This design was run with modified .lib files in place of the original ASAP7 PDK's. Gate delays, capacitances and power were changed (see the excerpt below), so these are not the results of the original ASAP7. The PDK's .lef, .gds and wire RC files are unchanged.

### src/rtl/fwd_pkg.sv
// rtl/fwd_pkg.sv - shared types and helpers for the forwarding/hazard controller
package fwd_pkg;

    // Tag rd field is sized for the widest supported register file; narrower
    // addresses are zero-extended before being stored or compared.
    localparam int FWD_RD_W   = 8;
    localparam int FWD_SEL_RF = 0;

    typedef enum logic {
        RUN      = 1'b0,
        MEM_WAIT = 1'b1
    } fwd_state_t;

    typedef struct packed {
        logic                valid;
        logic [FWD_RD_W-1:0] rd;
        logic                we;
        logic                is_load;
    } fwd_tag_t;

    localparam fwd_tag_t FWD_TAG_NONE = '0;

    // A slot produces a value for r only if it really writes r; x0 never matches.
    function automatic logic tag_match(input fwd_tag_t t, input logic [FWD_RD_W-1:0] r);
        return t.valid & t.we & (t.rd == r) & (|r);
    endfunction

endpackage

### src/rtl/fwd_tag_pipe.sv
// rtl/fwd_tag_pipe.sv - destination-tag shift register, slot0 = instruction in EX
module fwd_tag_pipe
    import fwd_pkg::*;
#(
    parameter int DEPTH = 3
)(
    input  logic                   clk,
    input  logic                   rst_n,
    input  logic                   hold,
    input  logic                   kill,
    input  logic                   load,
    input  fwd_tag_t               in_tag,
    output fwd_tag_t [DEPTH-1:0]   slot
);

    always_ff @(posedge clk or negedge rst_n) begin
        if (!rst_n) begin
            slot <= '0;
        end else if (!hold) begin
            // A stalled or killed ID turns into a bubble entering EX.
            slot[0] <= (load && !kill) ? in_tag : FWD_TAG_NONE;
            for (int k = 1; k < DEPTH; k++) begin
                slot[k] <= slot[k-1];
            end
        end
    end

endmodule

### src/rtl/fwd_hazard_unit.sv
// rtl/fwd_hazard_unit.sv - bypass selects, load-use stall/bubble and memory-wait freeze
// Optional saturating perf counters are built when FWD_STATS_EN is defined.
module fwd_hazard_unit
    import fwd_pkg::*;
#(
    parameter  int NUM_SRC        = 2,
    parameter  int NUM_FWD_STAGES = 2,
    parameter  int LOAD_FWD_SLOT  = 2,
    parameter  int REG_AW         = 5,
    parameter  int CNT_W          = 32,
    localparam int SEL_W          = $clog2(NUM_FWD_STAGES + 1)
)(
    input  logic                      clk,
    input  logic                      rst_n,
    input  logic                      id_valid,
    input  logic [NUM_SRC*REG_AW-1:0] id_rs,
    input  logic [REG_AW-1:0]         id_rd,
    input  logic                      id_we,
    input  logic                      id_is_load,
    input  logic [NUM_SRC*REG_AW-1:0] ex_rs,
    input  logic                      dmem_stall,
    input  logic                      flush,
    output logic [NUM_SRC*SEL_W-1:0]  fwd_sel,
    output logic                      stall,
    output logic                      bubble,
    output logic                      freeze,
    output logic [CNT_W-1:0]          stat_stall_cnt,
    output logic [CNT_W-1:0]          stat_fwd_cnt
);

    fwd_tag_t [NUM_FWD_STAGES:0] slot;
    fwd_tag_t                    id_tag;
    fwd_state_t                  state;
    fwd_state_t                  state_nxt;
    logic                        flush_pend;
    logic                        kill;
    logic                        load_hit;
    logic                        unused_tag_bits;

    function automatic logic [FWD_RD_W-1:0] widen(input logic [REG_AW-1:0] r);
        logic [FWD_RD_W-1:0] w;
        w            = '0;
        w[REG_AW-1:0] = r;
        return w;
    endfunction

    always_comb begin
        id_tag              = FWD_TAG_NONE;
        id_tag.valid        = id_valid;
        id_tag.rd[REG_AW-1:0] = id_rd;
        id_tag.we           = id_we;
        id_tag.is_load      = id_is_load;
    end

    // A flush seen while frozen is remembered and applied at the first moving edge.
    assign kill = flush | flush_pend;

    fwd_tag_pipe #(
        .DEPTH (NUM_FWD_STAGES + 1)
    ) u_tag_pipe (
        .clk    (clk),
        .rst_n  (rst_n),
        .hold   (freeze),
        .kill   (kill),
        .load   (~stall),
        .in_tag (id_tag),
        .slot   (slot)
    );

    // Scan oldest to youngest so the youngest matching producer wins.
    always_comb begin
        fwd_sel = '0;
        for (int i = 0; i < NUM_SRC; i++) begin
            for (int k = NUM_FWD_STAGES; k >= 1; k--) begin
                if (tag_match(slot[k], widen(ex_rs[i*REG_AW +: REG_AW]))) begin
                    fwd_sel[i*SEL_W +: SEL_W] = SEL_W'(k);
                end
            end
        end
    end

    always_comb begin
        load_hit = 1'b0;
        for (int i = 0; i < NUM_SRC; i++) begin
            for (int j = 0; j <= LOAD_FWD_SLOT - 2; j++) begin
                if (slot[j].is_load && tag_match(slot[j], widen(id_rs[i*REG_AW +: REG_AW]))) begin
                    load_hit = 1'b1;
                end
            end
        end
    end

    always_comb begin
        unused_tag_bits = 1'b0;
        for (int k = 0; k <= NUM_FWD_STAGES; k++) begin
            unused_tag_bits = unused_tag_bits ^ slot[k].is_load;
        end
    end

    assign stall  = id_valid & load_hit & ~freeze;
    assign bubble = stall;

    always_ff @(posedge clk or negedge rst_n) begin
        if (!rst_n) begin
            state <= RUN;
        end else begin
            state <= state_nxt;
        end
    end

    always_comb begin
        state_nxt = state;
        case (state)
            RUN:      state_nxt = dmem_stall ? MEM_WAIT : RUN;
            MEM_WAIT: state_nxt = dmem_stall ? MEM_WAIT : RUN;
            default:  state_nxt = RUN;
        endcase
    end

    // Leaving MEM_WAIT releases the pipeline in the same cycle memory answers.
    always_comb begin
        freeze = 1'b0;
        case (state)
            RUN:      freeze = dmem_stall;
            MEM_WAIT: freeze = dmem_stall;
            default:  freeze = 1'b0;
        endcase
    end

    always_ff @(posedge clk or negedge rst_n) begin
        if (!rst_n) begin
            flush_pend <= 1'b0;
        end else if (freeze) begin
            if (flush) begin
                flush_pend <= 1'b1;
            end
        end else begin
            flush_pend <= 1'b0;
        end
    end

`ifdef FWD_STATS_EN
    logic [CNT_W-1:0] stall_cnt;
    logic [CNT_W-1:0] fwd_cnt;
    logic             fwd_any;

    assign fwd_any = |fwd_sel;

    always_ff @(posedge clk or negedge rst_n) begin
        if (!rst_n) begin
            stall_cnt <= '0;
            fwd_cnt   <= '0;
        end else begin
            if (stall && !(&stall_cnt)) begin
                stall_cnt <= stall_cnt + CNT_W'(1);
            end
            if (!freeze && fwd_any && !(&fwd_cnt)) begin
                fwd_cnt <= fwd_cnt + CNT_W'(1);
            end
        end
    end

    assign stat_stall_cnt = stall_cnt;
    assign stat_fwd_cnt   = fwd_cnt;
`else
    assign stat_stall_cnt = '0;
    assign stat_fwd_cnt   = '0;
`endif

endmodule

### config.mk
export PLATFORM = asap7
export DESIGN_NAME = fwd_hazard_unit
export DESIGN_NICKNAME = d
export VERILOG_FILES = /design/src/rtl/fwd_pkg.sv /design/src/rtl/fwd_tag_pipe.sv /design/src/rtl/fwd_hazard_unit.sv
export SDC_FILE = /design/constraint.sdc
export NUM_CORES = 1
export LEC_CHECK = 0
export BC_NLDM_LIB_FILES = /design/modified/asap7sc7p5t_AO_RVT_FF_nldm_211120.lib /design/modified/asap7sc7p5t_INVBUF_RVT_FF_nldm_220122.lib /design/modified/asap7sc7p5t_OA_RVT_FF_nldm_211120.lib /design/modified/asap7sc7p5t_SIMPLE_RVT_FF_nldm_211120.lib /design/modified/asap7sc7p5t_SEQ_RVT_FF_nldm_220123.lib
export BUFFER_PORTS_ARGS = -buffer_cell BUFx2_ASAP7_75t_R
export CORE_UTILIZATION = 45
export CORNER = BC
export DETAILED_ROUTE_END_ITERATION = 16
export GPL_ROUTABILITY_DRIVEN = 1
export PLACE_DENSITY = 0.79
export REMOVE_ABC_BUFFERS = 1
export SLEW_MARGIN = 30
export SYNTH_ARGS = -nofsm -noshare
export SYNTH_HDL_FRONTEND = slang
export SYNTH_SLANG_ARGS = --single-unit
### constraint.sdc
# times in ps, capacitances in fF
create_clock -name clk -period 290 [get_ports clk]
set_input_delay 43.5 -clock clk [delete_from_list [all_inputs] [get_ports clk]]
set_output_delay 43.5 -clock clk [all_outputs]
set_load 1 [all_outputs]
### asap7_excerpts/config.mk
# From asap7/config.mk (excerpt)
# The design's config.mk overrides what is set with ?=.
export DONT_USE_CELLS          = *x1p*_ASAP7* *xp*_ASAP7*
export DONT_USE_CELLS          += SDF* ICG*
export IO_PLACER_H             ?= M4
export IO_PLACER_V             ?= M5
export MIN_ROUTING_LAYER       ?= M2
export MIN_CLK_ROUTING_LAYER   ?= M4
export MAX_ROUTING_LAYER       ?= M7
### asap7_excerpts/tech.lef
# From asap7/lef/asap7_tech_1x_201209.lef (excerpt)
LAYER M1
  TYPE ROUTING ;
  DIRECTION VERTICAL ;
  PITCH 0.036 ;
  WIDTH 0.018 ;
END M1
LAYER M2
  TYPE ROUTING ;
  DIRECTION HORIZONTAL ;
  WIDTH 0.018 ;
  PITCH 0.045 0.036 ;
END M2
LAYER M3
  TYPE ROUTING ;
  DIRECTION VERTICAL ;
  PITCH 0.036 ;
  WIDTH 0.018 ;
END M3
LAYER M4
  TYPE ROUTING ;
  DIRECTION HORIZONTAL ;
  PITCH 0.048 ;
  WIDTH 0.024 ;
END M4
LAYER M5
  TYPE ROUTING ;
  DIRECTION VERTICAL ;
  PITCH 0.048 ;
  WIDTH 0.024 ;
END M5
LAYER M6
  TYPE ROUTING ;
  DIRECTION HORIZONTAL ;
  PITCH 0.064 ;
  WIDTH 0.032 ;
END M6
LAYER M7
  TYPE ROUTING ;
  DIRECTION VERTICAL ;
  PITCH 0.064 ;
  WIDTH 0.032 ;
  TYPE ROUTING ;
  DIRECTION VERTICAL ;
END M7
# From asap7/lef/asap7sc7p5t_28_R_1x_220121a.lef (excerpt)
SITE asap7sc7p5t
  CLASS CORE ;
  SIZE 0.054 BY 0.270 ;
END asap7sc7p5t
### asap7_excerpts/setRC.tcl
# From asap7/setRC.tcl (excerpt)
# Resistance in kohm and capacitance in fF, per um of wire. Final timing uses extracted values instead.
set_layer_rc -layer M2 -resistance 4.62311E-02 -capacitance 1.84542E-01
set_layer_rc -layer M3 -resistance 3.63251E-02 -capacitance 1.53955E-01
set_layer_rc -layer M4 -resistance 2.03083E-02 -capacitance 1.89434E-01
set_layer_rc -layer M5 -resistance 1.93005E-02 -capacitance 1.71593E-01
set_layer_rc -layer M6 -resistance 1.18619E-02 -capacitance 1.76146E-01
set_layer_rc -layer M7 -resistance 1.25311E-02 -capacitance 1.47030E-01
set_wire_rc -signal -resistance 3.23151E-02 -capacitance 1.73323E-01
set_wire_rc -clock -resistance 5.13971E-02 -capacitance 1.44549E-01
### asap7_excerpts/modified/cells.lib
/* Modified .lib (not the original ASAP7 values) */
/* An excerpt, not the whole library; the values are the modified ones that the flow read. Cells:
   for some kinds of gate, the type with the most instances after synthesis (run 1). Some cells of
   the worst setup path after layout (run 1) are included. Delay tables are given for some arcs of
   that path, cut to the rows and columns near its slews and loads. Of an arc's conditions, only
   those that set its delay on the path are kept. Further tables are examples, with their first few
   index points only. All files have the units and conditions of the first. Other cells, attributes
   and tables are omitted. */
/* /design/modified/asap7sc7p5t_AO_RVT_FF_nldm_211120.lib (modified) */
library (asap7sc7p5t_AO_RVT_FF_nldm_211120) {
  delay_model : table_lookup;
  capacitive_load_unit (1,ff);
  leakage_power_unit : "1pW";
  time_unit : "1ps";
  voltage_unit : "1V";
  nom_voltage : 0.77;
  lu_table_template (delay_template_7x7_x1) {
    variable_1 : input_net_transition;
    variable_2 : total_output_net_capacitance;
  }
  cell (AO21x2_ASAP7_75t_R) {
    area : 0.10206;
    pin (Y) {
      direction : output;
      function : "(A1 * A2) + (B)";
      max_capacitance : 92.16;
      timing () {
        related_pin : "A2";
        timing_sense : positive_unate;
        timing_type : combinational;
        cell_fall (delay_template_7x7_x1) {
          index_1 ("10, 20");
          index_2 ("5.76, 11.52, 23.04");
          values ( \
            "16.7652, 21.6694, 30.9191", \
            "18.7983, 23.6782, 32.9191" \
          );
        }
      }
    }
    pin (A1) {
      direction : input;
      capacitance : 0.582457;
    }
    pin (A2) {
      direction : input;
      capacitance : 0.597425;
    }
    pin (B) {
      direction : input;
      capacitance : 0.597662;
    }
  }
  cell (AO32x1_ASAP7_75t_R) {
    area : 0.11664;
    leakage_power () {
      value : 68.0814;
    }
    pin (Y) {
      direction : output;
      function : "(A1 * A2 * A3) + (B1 * B2)";
      max_capacitance : 46.08;
    }
    pin (A1) {
      direction : input;
      capacitance : 0.522577;
    }
    pin (A2) {
      direction : input;
      capacitance : 0.441553;
    }
    pin (A3) {
      direction : input;
      capacitance : 0.486401;
    }
    pin (B1) {
      direction : input;
      capacitance : 0.456754;
    }
    pin (B2) {
      direction : input;
      capacitance : 0.416504;
    }
  }
}
/* /design/modified/asap7sc7p5t_INVBUF_RVT_FF_nldm_220122.lib (modified) */
library (asap7sc7p5t_INVBUF_RVT_FF_nldm_211120) {
  lu_table_template (delay_template_7x7_x1) {
    variable_1 : input_net_transition;
    variable_2 : total_output_net_capacitance;
  }
  power_lut_template (power_template_7x7_x1) {
    variable_1 : input_transition_time;
    variable_2 : total_output_net_capacitance;
  }
  cell (BUFx2_ASAP7_75t_R) {
    area : 0.0729;
    leakage_power () {
      value : 90.4577;
    }
    pin (Y) {
      direction : output;
      function : "A";
      max_capacitance : 92.16;
      timing () {
        related_pin : "A";
        timing_sense : positive_unate;
        timing_type : combinational;
        cell_rise (delay_template_7x7_x1) {
          index_1 ("10, 20");
          index_2 ("1.44, 2.88, 5.76");
          values ( \
            "14.2312, 16.5151, 20.5776", \
            "16.9366, 19.2062, 23.2585" \
          );
        }
      }
      internal_power () {
        related_pin : "A";
        rise_power (power_template_7x7_x1) {
          index_1 ("5, 10");
          index_2 ("1.44, 2.88, 5.76");
          values ( \
            "0.261356, 0.273283, 0.285942", \
            "0.253533, 0.263919, 0.27597" \
          );
        }
      }
    }
    pin (A) {
      direction : input;
      capacitance : 0.600124;
    }
  }
  cell (INVx1_ASAP7_75t_R) {
    area : 0.04374;
    leakage_power () {
      value : 37.8348;
    }
    pin (Y) {
      direction : output;
      function : "!A";
      max_capacitance : 46.08;
      timing () {
        related_pin : "A";
        timing_sense : negative_unate;
        timing_type : combinational;
        cell_rise (delay_template_7x7_x1) {
          index_1 ("5, 10");
          index_2 ("0.72, 1.44, 2.88");
          values ( \
            "3.24328, 4.47649, 6.89132", \
            "4.16623, 5.52662, 7.93057" \
          );
        }
      }
    }
    pin (A) {
      direction : input;
      capacitance : 0.69739;
    }
  }
}
/* /design/modified/asap7sc7p5t_OA_RVT_FF_nldm_211120.lib (modified) */
library (asap7sc7p5t_OA_RVT_FF_nldm_211120) {
  lu_table_template (delay_template_7x7_x1) {
    variable_1 : input_net_transition;
    variable_2 : total_output_net_capacitance;
  }
  cell (OA21x2_ASAP7_75t_R) {
    area : 0.10206;
    leakage_power () {
      value : 68.6679;
    }
    pin (Y) {
      direction : output;
      function : "(A1 * B) + (A2 * B)";
      max_capacitance : 92.16;
      timing () {
        related_pin : "A1";
        timing_sense : positive_unate;
        timing_type : combinational;
        cell_rise (delay_template_7x7_x1) {
          index_1 ("5, 10, 20");
          index_2 ("1.44, 2.88, 5.76");
          values ( \
            "11.5195, 13.3833, 16.5759", \
            "12.5959, 14.4601, 17.6502", \
            "14.6596, 16.5046, 19.6882" \
          );
        }
      }
    }
    pin (A1) {
      direction : input;
      capacitance : 0.859516;
    }
    pin (A2) {
      direction : input;
      capacitance : 0.901401;
    }
    pin (B) {
      direction : input;
      capacitance : 0.884486;
    }
  }
}
/* /design/modified/asap7sc7p5t_SIMPLE_RVT_FF_nldm_211120.lib (modified) */
library (asap7sc7p5t_SIMPLE_RVT_FF_nldm_250407) {
  lu_table_template (delay_template_7x7) {
    variable_1 : input_net_transition;
    variable_2 : total_output_net_capacitance;
  }
  power_lut_template (power_template_7x7) {
    variable_1 : input_transition_time;
    variable_2 : total_output_net_capacitance;
  }
  cell (AND2x2_ASAP7_75t_R) {
    area : 0.08748;
    cell_leakage_power : 99.6146;
    leakage_power () {
      value : 99.6146;
    }
    pin (Y) {
      direction : output;
      function : "(A * B)";
      max_capacitance : 92.16;
      timing () {
        related_pin : "A";
        timing_sense : positive_unate;
        timing_type : combinational;
        cell_rise (delay_template_7x7) {
          index_1 ("5, 10");
          index_2 ("1.44, 2.88, 5.76");
          values ( \
            "13.3404, 15.6247, 19.5651", \
            "14.2309, 16.513, 20.4482" \
          );
        }
      }
    }
    pin (A) {
      direction : input;
      capacitance : 0.610769;
    }
    pin (B) {
      direction : input;
      capacitance : 0.623172;
    }
  }
  cell (NAND2x1_ASAP7_75t_R) {
    area : 0.08748;
    cell_leakage_power : 88.3576;
    leakage_power () {
      value : 88.3576;
    }
    pin (Y) {
      direction : output;
      function : "(!A) + (!B)";
      max_capacitance : 46.08;
      timing () {
        related_pin : "A";
        timing_sense : negative_unate;
        timing_type : combinational;
        cell_rise (delay_template_7x7) {
          index_1 ("5, 10, 20");
          index_2 ("0.72, 1.44, 2.88");
          values ( \
            "5.27336, 6.6349, 9.28152", \
            "6.38791, 7.75758, 10.4222", \
            "8.36012, 9.98981, 12.7595" \
          );
        }
      }
    }
    pin (A) {
      direction : input;
      capacitance : 1.30557;
    }
    pin (B) {
      direction : input;
      capacitance : 1.30747;
    }
  }
  cell (NOR2x1_ASAP7_75t_R) {
    area : 0.08748;
    cell_leakage_power : 35.3221;
    leakage_power () {
      value : 35.3221;
    }
    pin (Y) {
      direction : output;
      function : "(!A * !B)";
      max_capacitance : 46.08;
      timing () {
        related_pin : "B";
        timing_sense : negative_unate;
        timing_type : combinational;
        cell_rise (delay_template_7x7) {
          index_1 ("10, 20");
          index_2 ("0.72, 1.44");
          values ( \
            "6.46866, 8.29849", \
            "8.0245, 10.4742" \
          );
        }
      }
    }
    pin (A) {
      direction : input;
      capacitance : 1.52522;
    }
    pin (B) {
      direction : input;
      capacitance : 1.54587;
    }
  }
  cell (OR4x1_ASAP7_75t_R) {
    area : 0.10206;
    pin (Y) {
      direction : output;
      function : "(A) + (B) + (C) + (D)";
      max_capacitance : 46.08;
      timing () {
        related_pin : "D";
        timing_sense : positive_unate;
        timing_type : combinational;
        cell_fall (delay_template_7x7) {
          index_1 ("5, 10, 20");
          index_2 ("0.72, 1.44, 2.88");
          values ( \
            "21.1462, 23.5347, 27.4415", \
            "21.8061, 24.1928, 28.0955", \
            "23.0562, 25.4495, 29.352" \
          );
        }
      }
    }
    pin (A) {
      direction : input;
      capacitance : 0.959118;
    }
    pin (B) {
      direction : input;
      capacitance : 0.895922;
    }
    pin (C) {
      direction : input;
      capacitance : 0.894008;
    }
    pin (D) {
      direction : input;
      capacitance : 0.920447;
    }
  }
  cell (OR5x1_ASAP7_75t_R) {
    area : 0.11664;
    cell_leakage_power : 58.6867;
    leakage_power () {
      value : 58.6867;
    }
    pin (Y) {
      direction : output;
      function : "(A) + (B) + (C) + (D) + (E)";
      max_capacitance : 46.08;
    }
    pin (A) {
      direction : input;
      capacitance : 0.828316;
    }
    pin (B) {
      direction : input;
      capacitance : 0.762818;
    }
    pin (C) {
      direction : input;
      capacitance : 0.759892;
    }
    pin (D) {
      direction : input;
      capacitance : 0.760485;
    }
    pin (E) {
      direction : input;
      capacitance : 0.820008;
    }
  }
  cell (TIEHIx1_ASAP7_75t_R) {
    area : 0.04374;
    cell_leakage_power : 0.830252;
    leakage_power () {
      value : 0.830252;
    }
    pin (H) {
      direction : output;
      function : "1";
    }
  }
  cell (XNOR2x1_ASAP7_75t_R) {
    area : 0.17496;
    pin (Y) {
      direction : output;
      function : "(A * B) + (!A * !B)";
      max_capacitance : 46.08;
      timing () {
        related_pin : "A";
        timing_sense : positive_unate;
        timing_type : combinational;
        when : "B";
        cell_fall (delay_template_7x7) {
          index_1 ("20, 40");
          index_2 ("0.72, 1.44");
          values ( \
            "17.0345, 18.6793", \
            "20.9032, 22.5885" \
          );
        }
      }
    }
    pin (A) {
      direction : input;
      capacitance : 2.16877;
    }
    pin (B) {
      direction : input;
      capacitance : 2.19202;
    }
  }
  cell (XOR2x2_ASAP7_75t_R) {
    area : 0.16038;
    cell_leakage_power : 135.639;
    leakage_power () {
      value : 135.639;
    }
    pin (Y) {
      direction : output;
      function : "(A * !B) + (!A * B)";
      max_capacitance : 92.16;
      internal_power () {
        related_pin : "B";
        rise_power (power_template_7x7) {
          index_1 ("5, 10, 20");
          index_2 ("1.44, 2.88, 5.76");
          values ( \
            "1.37834, 1.39273, 1.41648", \
            "1.36528, 1.38259, 1.40138", \
            "1.35789, 1.37412, 1.39518" \
          );
        }
      }
    }
    pin (A) {
      direction : input;
      capacitance : 1.28462;
    }
    pin (B) {
      direction : input;
      capacitance : 1.39544;
    }
  }
}
/* /design/modified/asap7sc7p5t_SEQ_RVT_FF_nldm_220123.lib (modified) */
library (asap7sc7p5t_SEQ_RVT_FF_nldm_220123) {
  lu_table_template (delay_template_7x7) {
    variable_1 : input_net_transition;
    variable_2 : total_output_net_capacitance;
  }
  power_lut_template (passive_power_template_7x1) {
    variable_1 : input_transition_time;
  }
  cell (DFFASRHQNx1_ASAP7_75t_R) {
    area : 0.37908;
    leakage_power () {
      value : 169.697;
    }
    pin (QN) {
      direction : output;
      function : "IQN";
      max_capacitance : 46.08;
      timing () {
        related_pin : "CLK";
        timing_sense : non_unate;
        timing_type : rising_edge;
        cell_fall (delay_template_7x7) {
          index_1 ("20, 40, 80");
          index_2 ("2.88, 5.76, 11.52, 23.04");
          values ( \
            "41.3903, 49.1913, 61.7726, 84.2125", \
            "44.7417, 52.5491, 65.1381, 87.6056", \
            "49.2063, 57.0101, 69.6125, 92.093" \
          );
        }
      }
    }
    pin (CLK) {
      direction : input;
      capacitance : 0.62894;
      internal_power () {
        when : "(!D * !RESETN * !SETN * !QN)";
        rise_power (passive_power_template_7x1) {
          index_1 ("5, 10");
          values ( \
            "0.331155, 0.326363" \
          );
        }
      }
    }
    pin (D) {
      direction : input;
      capacitance : 0.779286;
    }
    pin (RESETN) {
      direction : input;
      capacitance : 1.00364;
    }
    pin (SETN) {
      direction : input;
      capacitance : 1.45558;
    }
    ff (IQN,IQNN) {
      clear : "!SETN";
      clocked_on : "CLK";
      next_state : "!D";
      preset : "!RESETN";
    }
  }
}
The following results are with the modified .lib, not the original.
; ---- Use of the excerpt's cells after synthesis (run 1)
[synth_cell_usage]
columns = cell_type, count, total_area_um2
row1 = BUFx2, 69, 5.030
row2 = DFFASRHQNx1, 23, 8.719
row3 = XOR2x2, 15, 2.406
row4 = INVx1, 13, 0.569
row5 = AO32x1, 8, 0.933
row6 = OA21x2, 8, 0.816
row7 = NAND2x1, 8, 0.700
row8 = AND2x2, 7, 0.612
row9 = NOR2x1, 5, 0.437
row10 = XNOR2x1, 4, 0.700
row11 = OR5x1, 4, 0.467
row12 = OR4x1, 3, 0.306
row13 = AO21x2, 1, 0.102
row14 = TIEHIx1, 1, 0.044
row15 = other types (9), 30, 3.645
row16 = total, 199, 25.486

; ---- Slew, load and delay along the final worst setup path (run 1)
; With extracted wires. A load is pins plus wire; the timer also models wire resistance, so a delay can differ from the table's value at that load.
[layout_path_start]
kind = reg-to-output
launch_clock_arrival_ps = 37.4
[layout_arcs]
columns = cell_type, arc, edges, input_wire_delay_ps, input_transition_ps, load_fF, arc_delay_ps, t_out_ps
row1 = DFFASRHQNx1, CLK -> QN, rise -> fall, 0.0, 33.1, 6.45, 52.4, 89.9
row2 = XNOR2x1, A -> Y, fall -> fall, 1.1, 37.2, 1.07, 21.2, 112.1
row3 = OR4x1, D -> Y, fall -> fall, 0.1, 12.7, 1.03, 23.1, 135.3
row4 = OR4x1, D -> Y, fall -> fall, 0.1, 9.5, 1.16, 23.2, 158.5
row5 = AO21x2, A2 -> Y, fall -> fall, 0.1, 10.1, 6.00, 16.8, 175.4
row6 = NOR2x1, B -> Y, fall -> rise, 0.4, 13.6, 1.41, 9.0, 184.8
row7 = BUFx2, A -> Y, rise -> rise, 0.1, 19.8, 1.25, 16.5, 201.4
[layout_path_end]
arrival_ps = 201.5
required_ps = 246.5
slack_ps = 45.0

The following results are with the modified .lib, not the original.
==> results of run 1 <==
==> layer usage <==
metal	track usage, %	wire, um
M2	11.89	156
M3	10.94	193
M4	3.904	70
M5	3.935	46
M6	0	0
M7	0	0
==> sequential cells by signal, summed over array words and instances (netlist names) <==
name,flops
u_tag_pipe.slot,22
flush_pend,1
==> path summary, 6_finish.rpt <==
check,start,endpoint,cells after the start
hold / removal,id_is_load,u_tag_pipe.slot[0],2
setup / recovery,u_tag_pipe.slot[5],bubble,6
min in group asynchronous,rst_n,u_tag_pipe.slot[32],1
max in group asynchronous,rst_n,u_tag_pipe.slot[13],1
setup reg to reg,u_tag_pipe.slot[5],u_tag_pipe.slot[1],5
hold reg to reg,flush_pend,flush_pend,1
==> worst register-to-register path, delay by kind of cell, from the launching register on <==
family	cells	stage delay, ps
AOI/OAI and AO/OA	2	33
xor gates and xnor gates	1	22
DFF	1	52
and+or+nand+nor	2	46
==> cell families (layout without fill, tap and decap cells) <==
family                    after synthesis  after routing  synth area share (%)
xor gates and xnor gates               28             28                 17.85
DFF                                    23             23                 34.21
and+or+nand+nor                        38             38                 14.36
other                                   2             87                0.3432
buffers and inverters                  82             55                 21.97
AOI/OAI and AO/OA                      26             26                 11.27
==> through the flow <==
step	setup slack [ps]	utilization, %	instance area (um2)	std cells
floorplan	111.6	-	24.17	215
global placement	87.36	52.50	28.52	307
detailed placement	86.26	52.50	28.52	307
CTS	46.03	53.03	28.81	311
global route	39.54	53.03	28.81	311
finish	44.98	53.03	28.81	311
==> layout by cell type (no fill, tap or decap) <==
cell type	count
AND2x2	7
AND3x1	1
AND4x1	4
AND4x2	3
AND5x1	1
AO21x1	1
AO21x2	1
AO32x1	8
AOI21x1	8
BUFx2	41
DFFASRHQNx1	23
INVx1	13
INVx3	1
NAND2x1	8
NOR2x1	5
OA21x2	8
OR3x1	2
OR4x1	3
OR5x1	4
TIEHIx1	23
TIELOx1	64
XNOR2x1	4
XNOR2x2	9
XOR2x2	15
==> power breakdown <==
group | switching (mW) | total (mW) | internal (mW)
Clock | 0.0435 | 0.0620 | 0.0185
Combinational | 0.0445 | 0.102 | 0.0578
Sequential | 0.0185 | 0.122 | 0.103
Total | 0.107 | 0.286 | 0.180
==> final cells by class <==
type	count	area [um2]	share of cell area [%]
well taps	54	1.575	5.466
tie cells	87	3.805	13.21
clock buffers	3	0.2187	0.7591
repair buffers	38	2.770	9.615
flip-flops and latches	23	8.719	30.26
inverters	13	0.5686	1.974
multi-input cells	92	11.08	38.46
clock inverters	1	0.07290	0.2530
==> impl_metrics.tcl, run 1 <==
set metrics [dict create \
    hold_ws_ps 14.01 \
    gp_congestion 0.5495 \
    fp.coreArea_um2 54.33 \
    drive_above_1_share_pct 33.07 \
    worst_hold_path_type "input pin to flip-flop" \
    cp-end-kind "output pin" \
    ctsResizeCount 0 \
    cts_num_sinks 23 \
    cts_htree_levels 1 \
    ant_nets 0 \
    grt_max_degree 33 \
    post_drt_wl_per_cell_um 1.498 \
    dp_hpwl_um 399.5 \
    critPathKind "flip-flop to output pin" \
    ys_seq_elements 23 \
    fin_crit_ps 245.0 \
    post_synth.cell_area_avg_um2 0.1281 \
    drtIter0Drc 22 \
    hold_buffers 0 \
    rows 27 \
    numCtsBuffers 3 \
    yosysWarnings 1 \
    crit_buf_inv 1 \
    synth_ff_type "DFFASRHQNx1" \
    cp_max_fo 8 \
    skew_ps 3.687 \
    async_reset_ff_share_pct 100.0 \
    die_h_um 9.525 \
    n_fill_cell 319 \
    crit_path_frequent_cell "OR4x1" \
    setup_violations 0 \
    rsz0062_at_grt "false" \
    first_pass_iters 2 \
    worstPathCellList "XNOR2x1 -> OR4x1 -> OR4x1 -> AO21x2 -> NOR2x1 -> BUFx2" \
    yosysMostFrequentCell "BUFx2" \
    overflow 0 \
    area_growth_pct 13.04 \
    nets 290 \
    ios 103 \
    antenna_cells 0 \
    worst_pin_slew_ps 103.8 \
    peakVddDrop_mv 2.517 \
    worstPathArrival_ps 202 \
    status "finished, final reports clean" \
    synth.distinct_cells 23 \
    relSlewSlack_pct 67.57 \
    crit_family "simple AND/OR/NAND/NOR gates" \
    path_clk_slew_ps 34 \
    startpoint_type "flip-flop" \
    seq_area_frac_synth_pct 34.21 \
    power_density_nw_per_um2 9931 \
    drc 0 \
    root_buffer "BUFx2" \
    drt-total-wl_um 466 \
    syn_area_um2 25.49 \
    hold_viol 0 \
    netlist_top_cells_count "69 x BUFx2, 23 x DFFASRHQNx1, 15 x XOR2x2, 13 x INVx1, 9 x XNOR2x2" \
    die_area_um2 90.73 \
    slowest_delay_ps 52 \
    slew_violations 0 \
    power_mw 0.2861 \
    synth_area_leaders "DFFASRHQNx1 34%, BUFx2 20%, XOR2x2 9.4%" \
    postCtsSetupRepairBufs 0 \
    critical-path-slowest-cell "DFFASRHQNx1" \
    via_count 1659 \
    start_util_pct 46.91 \
    netlist.top_cell.by_area "DFFASRHQNx1" \
    cts_buffer_depth 2 \
    grt_pass1_vias 1699 \
    synth_top_area_share_pct 34.21 \
    synth_cells 199 \
    cts_tree "done" \
    clk_latency_ps 38 \
    cap_violations 0 \
    fin_crit_sh_pct 84.49 \
    fmax_mhz 4081 \
    required_ps 247 \
    leakage_nw 12.43 \
    viasPerCell 5.334 \
    numPortBuffers 38 \
    grt_pass1_wl_um 715 \
    setup-tns-final_ps 0 \
    grt_use_total_pct 6.158 \
    die_w_um 9.525 \
    reg2reg_slack_ps 135 \
]
Power figures use the tool's default switching activity.
==> run 2: changes to the inputs <==
Clock period 290 ps to 226 ps, I/O delays scaled along.
The following results are with the modified .lib, not the original.
==> run 2 against run 1 <==
  * Final cell count is 1.9% higher
  * Total power increased by 33%
  * Sequential share of layout area shrank 0.60 points
  * Clock skew fell by 0.69 ps
  * Register-to-register slack got worse by 72 ps
  * Worst hold slack got worse by 8.8 ps
  * Global-route usage is 0.36 points higher
  * Setup slack worse by 42 ps
  * Wire length is 4.5% higher
  * Via count increased by 3.0%
  * Critical path type unchanged
  * Largest cell class unchanged
  * Largest power group unchanged
==> impl_metrics.tcl, run 2 (same netlist as run 1, synthesis figures left out) <==
set metrics [dict create \
    setup_violations 0 \
    clk_latency_ps 37 \
    largest_reg_flops 22 \
    worst_pin_slew_ps 90.59 \
    cts_num_sinks 23 \
    r2r_cells 6 \
    pre_cts_slack_ps 39.25 \
    hp-start "id_is_load" \
    reg2reg_slack_ps 63 \
    worst_hold_path_type "input pin to flip-flop" \
    reg2reg_from "u_tag_pipe.slot[6]" \
    antenna_cells 0 \
    first_pass_iters 4 \
    overflow 0 \
    worstPathArrival_ps 189 \
    leakage_nw 13.10 \
    layout_commonest_cell "TIELOx1" \
    critical-path-slowest-cell "DFFASRHQNx1" \
    timing.rr.end "u_tag_pipe.slot[5]" \
    power_mw 0.3797 \
    fin_area_um2 29.39 \
    path_clk_slew_ps 32 \
    power_density_nw_per_um2 12920 \
    grt_pass1_wl_um 767 \
    status "finished, final reports clean" \
    fp.coreArea_um2 54.33 \
    setup_slack_ps 3.305 \
    fin_crit_sh_pct 98.54 \
    numCtsBuffers 3 \
    die_h_um 9.525 \
    critPathKind "flip-flop to output pin" \
    hold_viol 0 \
    root_buffer "BUFx2" \
    peakVddDrop_mv 3.210 \
    cp_max_fo 4 \
    drc 0 \
    cap_violations 0 \
    fin_crit_ps 222.7 \
    startpoint_type "flip-flop" \
    slowest_delay_ps 49 \
    drtIter0Drc 20 \
    reg_top3 "u_tag_pipe.slot (22), flush_pend (1)" \
    nets 296 \
    mostFrequentLayoutCells "64 x TIELOx1, 39 x BUFx2, 23 x DFFASRHQNx1, 23 x TIEHIx1, 15 x XOR2x2" \
    start_util_pct 46.91 \
    grt_max_degree 28 \
    via_count 1708 \
    post_drt_wl_per_cell_um 1.536 \
    hold_buffers 0 \
    rsz0062_at_grt "true" \
    placed_cell_area_um2 28.61 \
    rows 27 \
    regMostFlops "u_tag_pipe.slot" \
    cts_tree "done" \
    grt_use_total_pct 6.518 \
    fmax_mhz 4490 \
    gp_congestion 0.5535 \
    ios 103 \
    viasPerCell 5.388 \
    numPortBuffers 38 \
    die_w_um 9.525 \
    grt_pass1_vias 1744 \
    cts_htree_levels 1 \
    ant_nets 0 \
    cp-end-kind "output pin" \
    drt-total-wl_um 487 \
    cts_buffer_depth 2 \
    dp_hpwl_um 408.8 \
    hold_path_end "u_tag_pipe.slot[0]" \
    relSlewSlack_pct 71.69 \
    hold_ws_ps 5.234 \
    worstPathCellList "XNOR2x2 -> OR5x1 -> AO21x1 -> AO21x2 -> NOR2x1 -> BUFx3" \
    skew_ps 2.996 \
    holdPathStages 2 \
    area_growth_pct 15.33 \
    die_area_um2 90.73 \
    slew_violations 0 \
    n_fill_cell 306 \
    drive_above_1_share_pct 34.60 \
    required_ps 192 \
]
[run 2: cell count changes in the layout (fill, tap and decap cells not counted), sizes merged]
cell and delta:
BUF +7, INV -1
[run 2: report_power, final]
part	switching, mW	total (mW)	internal (mW)
clock network	0.0537	0.0871	0.0333
logic	0.0596	0.138	0.0780
registers	0.0226	0.155	0.132
[run 2: cell type report]
class                   count  area [um2]  share of cell area [%]
well taps                  54       1.575                   5.357
inverters                  13      0.5686                   1.935
flip-flops and latches     23       8.719                   29.66
tie cells                  87       3.805                   12.95
repair buffers             44       3.324                   11.31
multi-input cells          92       11.08                   37.70
clock buffers               4      0.3208                   1.091
[run 2: layer usage]
layer	global-route usage (%)	wire (um)	share of wire (%)	vias up
M1	-	-	-	628
M2	13.27	161	33	860
M3	11.36	202	41	168
M4	4.272	80	16	52
M5	3.503	42	8.6	0
M6	0	0	0	0
M7	0	0	0	-
[run 2: stage by stage]
stage | utilization, % | TNS, ps | cells
final | 54.11 | 0 | 317
after global routing | 54.11 | -6.554 | 317
after CTS | 53.46 | 0 | 313
after detailed placement | 52.66 | 0 | 308
after global placement | 52.66 | 0 | 308
after floorplan | - | 0 | 215
[run 2: worst max-delay path: cells and delay by family (launching register included)]
| kind | cells | cell delay, ps |
|---|---|---|
| buf+inv | 1 | 13 |
| flops | 1 | 49 |
| compound gates | 2 | 27 |
| xor+xnor | 1 | 28 |
| simple gates | 2 | 34 |
[run 2: what timing repair did]
action	CTS	global route
cloned	0	0
endpoints found under the setup margin	2	3
pin swaps	4	7
gates resized for setup	2	0
setup buffers	1	4
[run 2: worst max-delay path by stage]
stage,to,slack [ps],startpoint
2_1_floorplan,bubble,57,u_tag_pipe.slot[5]
3_3_place_gp,bubble,41,u_tag_pipe.slot[5]
3_5_place_dp,bubble,39,u_tag_pipe.slot[5]
4_1_cts,bubble,1,u_tag_pipe.slot[4]
5_1_grt,stall,-3,u_tag_pipe.slot[4]
6_report,stall,3,u_tag_pipe.slot[6]
==> run 3: changes to the inputs <==
Settings changed: PLACE_DENSITY 0.79 to 0.76, RECOVER_POWER from default to 25.
The following results are with the modified .lib, not the original.
==> run 3 against run 2 <==
  * Flip-flop and latch count stayed put
  * Count of clock-buffer cells in the layout is the same
  * Sequential share of layout area down 0.18 points
  * Wire length fell by 1.0%
  * Non-clock buffer count rose by 2
  * Total power decreased by 0.24%
  * Clock power down 2%
  * Critical endpoint is now bubble
  * Highest routed layer unchanged
==> impl_metrics.tcl, run 3 (same netlist as run 1, synthesis figures left out) <==
set metrics [dict create \
    grt_max_degree 27 \
    die_area_um2 90.73 \
    required_ps 192 \
    skew_ps 3.195 \
    start_util_pct 46.91 \
    nets 298 \
    worstPathArrival_ps 188 \
    hold_buffers 0 \
    root_buffer "BUFx2" \
    postLayoutCoreUtil_pct 54.43 \
    overflow 0 \
    first_pass_iters 4 \
    critical-path-slowest-cell "DFFASRHQNx1" \
    path_clk_slew_ps 32 \
    fmax_mhz 4510 \
    drtIter0Drc 14 \
    grt_pass1_vias 1687 \
    path_depth 6 \
    drc 0 \
    r2r_cells 7 \
    mostFrequentLayoutCells "64 x TIELOx1, 39 x BUFx2, 23 x DFFASRHQNx1, 23 x TIEHIx1, 15 x XOR2x2" \
    antenna_cells 0 \
    viasPerCell 5.348 \
    regMostFlops "u_tag_pipe.slot" \
    fin_area_um2 29.57 \
    placed_cell_area_um2 28.61 \
    peakVddDrop_mv 3.246 \
    rsz0062_at_grt "true" \
    area_growth_pct 16.02 \
    cts_htree_levels 1 \
    cp-end-kind "output pin" \
    die_h_um 9.525 \
    relSlewSlack_pct 72.20 \
    setup_violations 0 \
    leakage_nw 13.38 \
    startpoint_type "flip-flop" \
    cts_buffer_depth 2 \
    worstPathCellList "XNOR2x2 -> OR5x1 -> AO21x1 -> AO21x2 -> NOR2x1 -> BUFx3" \
    drt-total-wl_um 482 \
    worst_pin_slew_ps 88.98 \
    reg_top3 "u_tag_pipe.slot (22), flush_pend (1)" \
    cts_tree "done" \
    crit_buf_inv 1 \
    grt_pass1_wl_um 721 \
    reg2reg_from "u_tag_pipe.slot[4]" \
    fin_crit_ps 221.7 \
    layout_commonest_cell "TIELOx1" \
    dp_hpwl_um 403.2 \
    post_drt_wl_per_cell_um 1.511 \
    numPortBuffers 38 \
    critPathLaunch "u_tag_pipe.slot[6]" \
    status "finished, final reports clean" \
    dp.cells 308 \
    drive_above_1_share_pct 35.09 \
    gp_congestion 0.5235 \
    slew_violations 0 \
    grt_use_total_pct 6.256 \
    endpoint "bubble" \
    hold_ws_ps 5.488 \
    rows 27 \
    cp_max_fo 4 \
    worst_hold_path_type "input pin to flip-flop" \
    numCtsBuffers 3 \
    timing.rr.end "u_tag_pipe.slot[3]" \
    fp.coreArea_um2 54.33 \
    clk_latency_ps 37 \
    critPathKind "flip-flop to output pin" \
    pre_cts_slack_ps 38.79 \
    reg2reg_slack_ps 63 \
    ant_nets 0 \
    hold_viol 0 \
    ios 103 \
    via_count 1706 \
    largest_reg_flops 22 \
    cap_violations 0 \
    setup_slack_ps 4.282 \
    die_w_um 9.525 \
    fin_cells 319 \
    power_density_nw_per_um2 12810 \
    cts_num_sinks 23 \
    crit_family "flip-flops" \
    slowest_delay_ps 49 \
    fin_crit_sh_pct 98.11 \
]
-- run 3: cell count changes in the layout (fill, tap and decap cells not counted) --
cell / delta
BUFx3: +2
-- run 3: power by group --
part / switching, mW / internal [mW] / total, mW
logic: 0.0593 / 0.0786 / 0.138
clock network: 0.0521 / 0.0333 / 0.0854
registers: 0.0230 / 0.132 / 0.155
-- run 3: final cells by class --
| type | instances | area [um2] |
|---|---|---|
| well taps | 54 | 1.575 |
| multi-input cells | 92 | 11.08 |
| tie cells | 87 | 3.805 |
| inverters | 13 | 0.5686 |
| fillers | 320 | 24.76 |
| clock buffers | 4 | 0.3208 |
| flip-flops and latches | 23 | 8.719 |
| repair buffers | 46 | 3.499 |
-- run 3: timing repair --
action / CTS / global route
gates resized for setup: 2 / 0
setup buffers: 1 / 6
pin swaps: 4 / 6
setup endpoints to repair: 2 / 3
gates cloned: 0 / 0
-- run 3: how the worst min path moves through the flow --
stage	from	to	cells after the start
2_1_floorplan	rst_n	flush_pend	0
3_3_place_gp	flush_pend	flush_pend	1
3_5_place_dp	flush_pend	flush_pend	1
4_1_cts	id_rd[2]	u_tag_pipe.slot[4]	2
5_1_grt	id_rd[3]	u_tag_pipe.slot[5]	2
6_report	id_rd[1]	u_tag_pipe.slot[3]	2
-- run 3: metrics by stage --
step	power, mW	setup TNS, ps
CTS	0.3744	0
global route	0.3918	-5.404
detailed placement	0.2904	0
global placement	0.2890	0
finish	0.3788	0
floorplan	0.2551	0
-- run 3: metal layers --
metal  GRT usage, %  wire length, um  vias up
M1                -                -      632
M2            11.77              152      863
M3            11.54              212      153
M4            3.537               66       58
M5            4.223               50        0
M6                0                0        0
M7                0                0        -
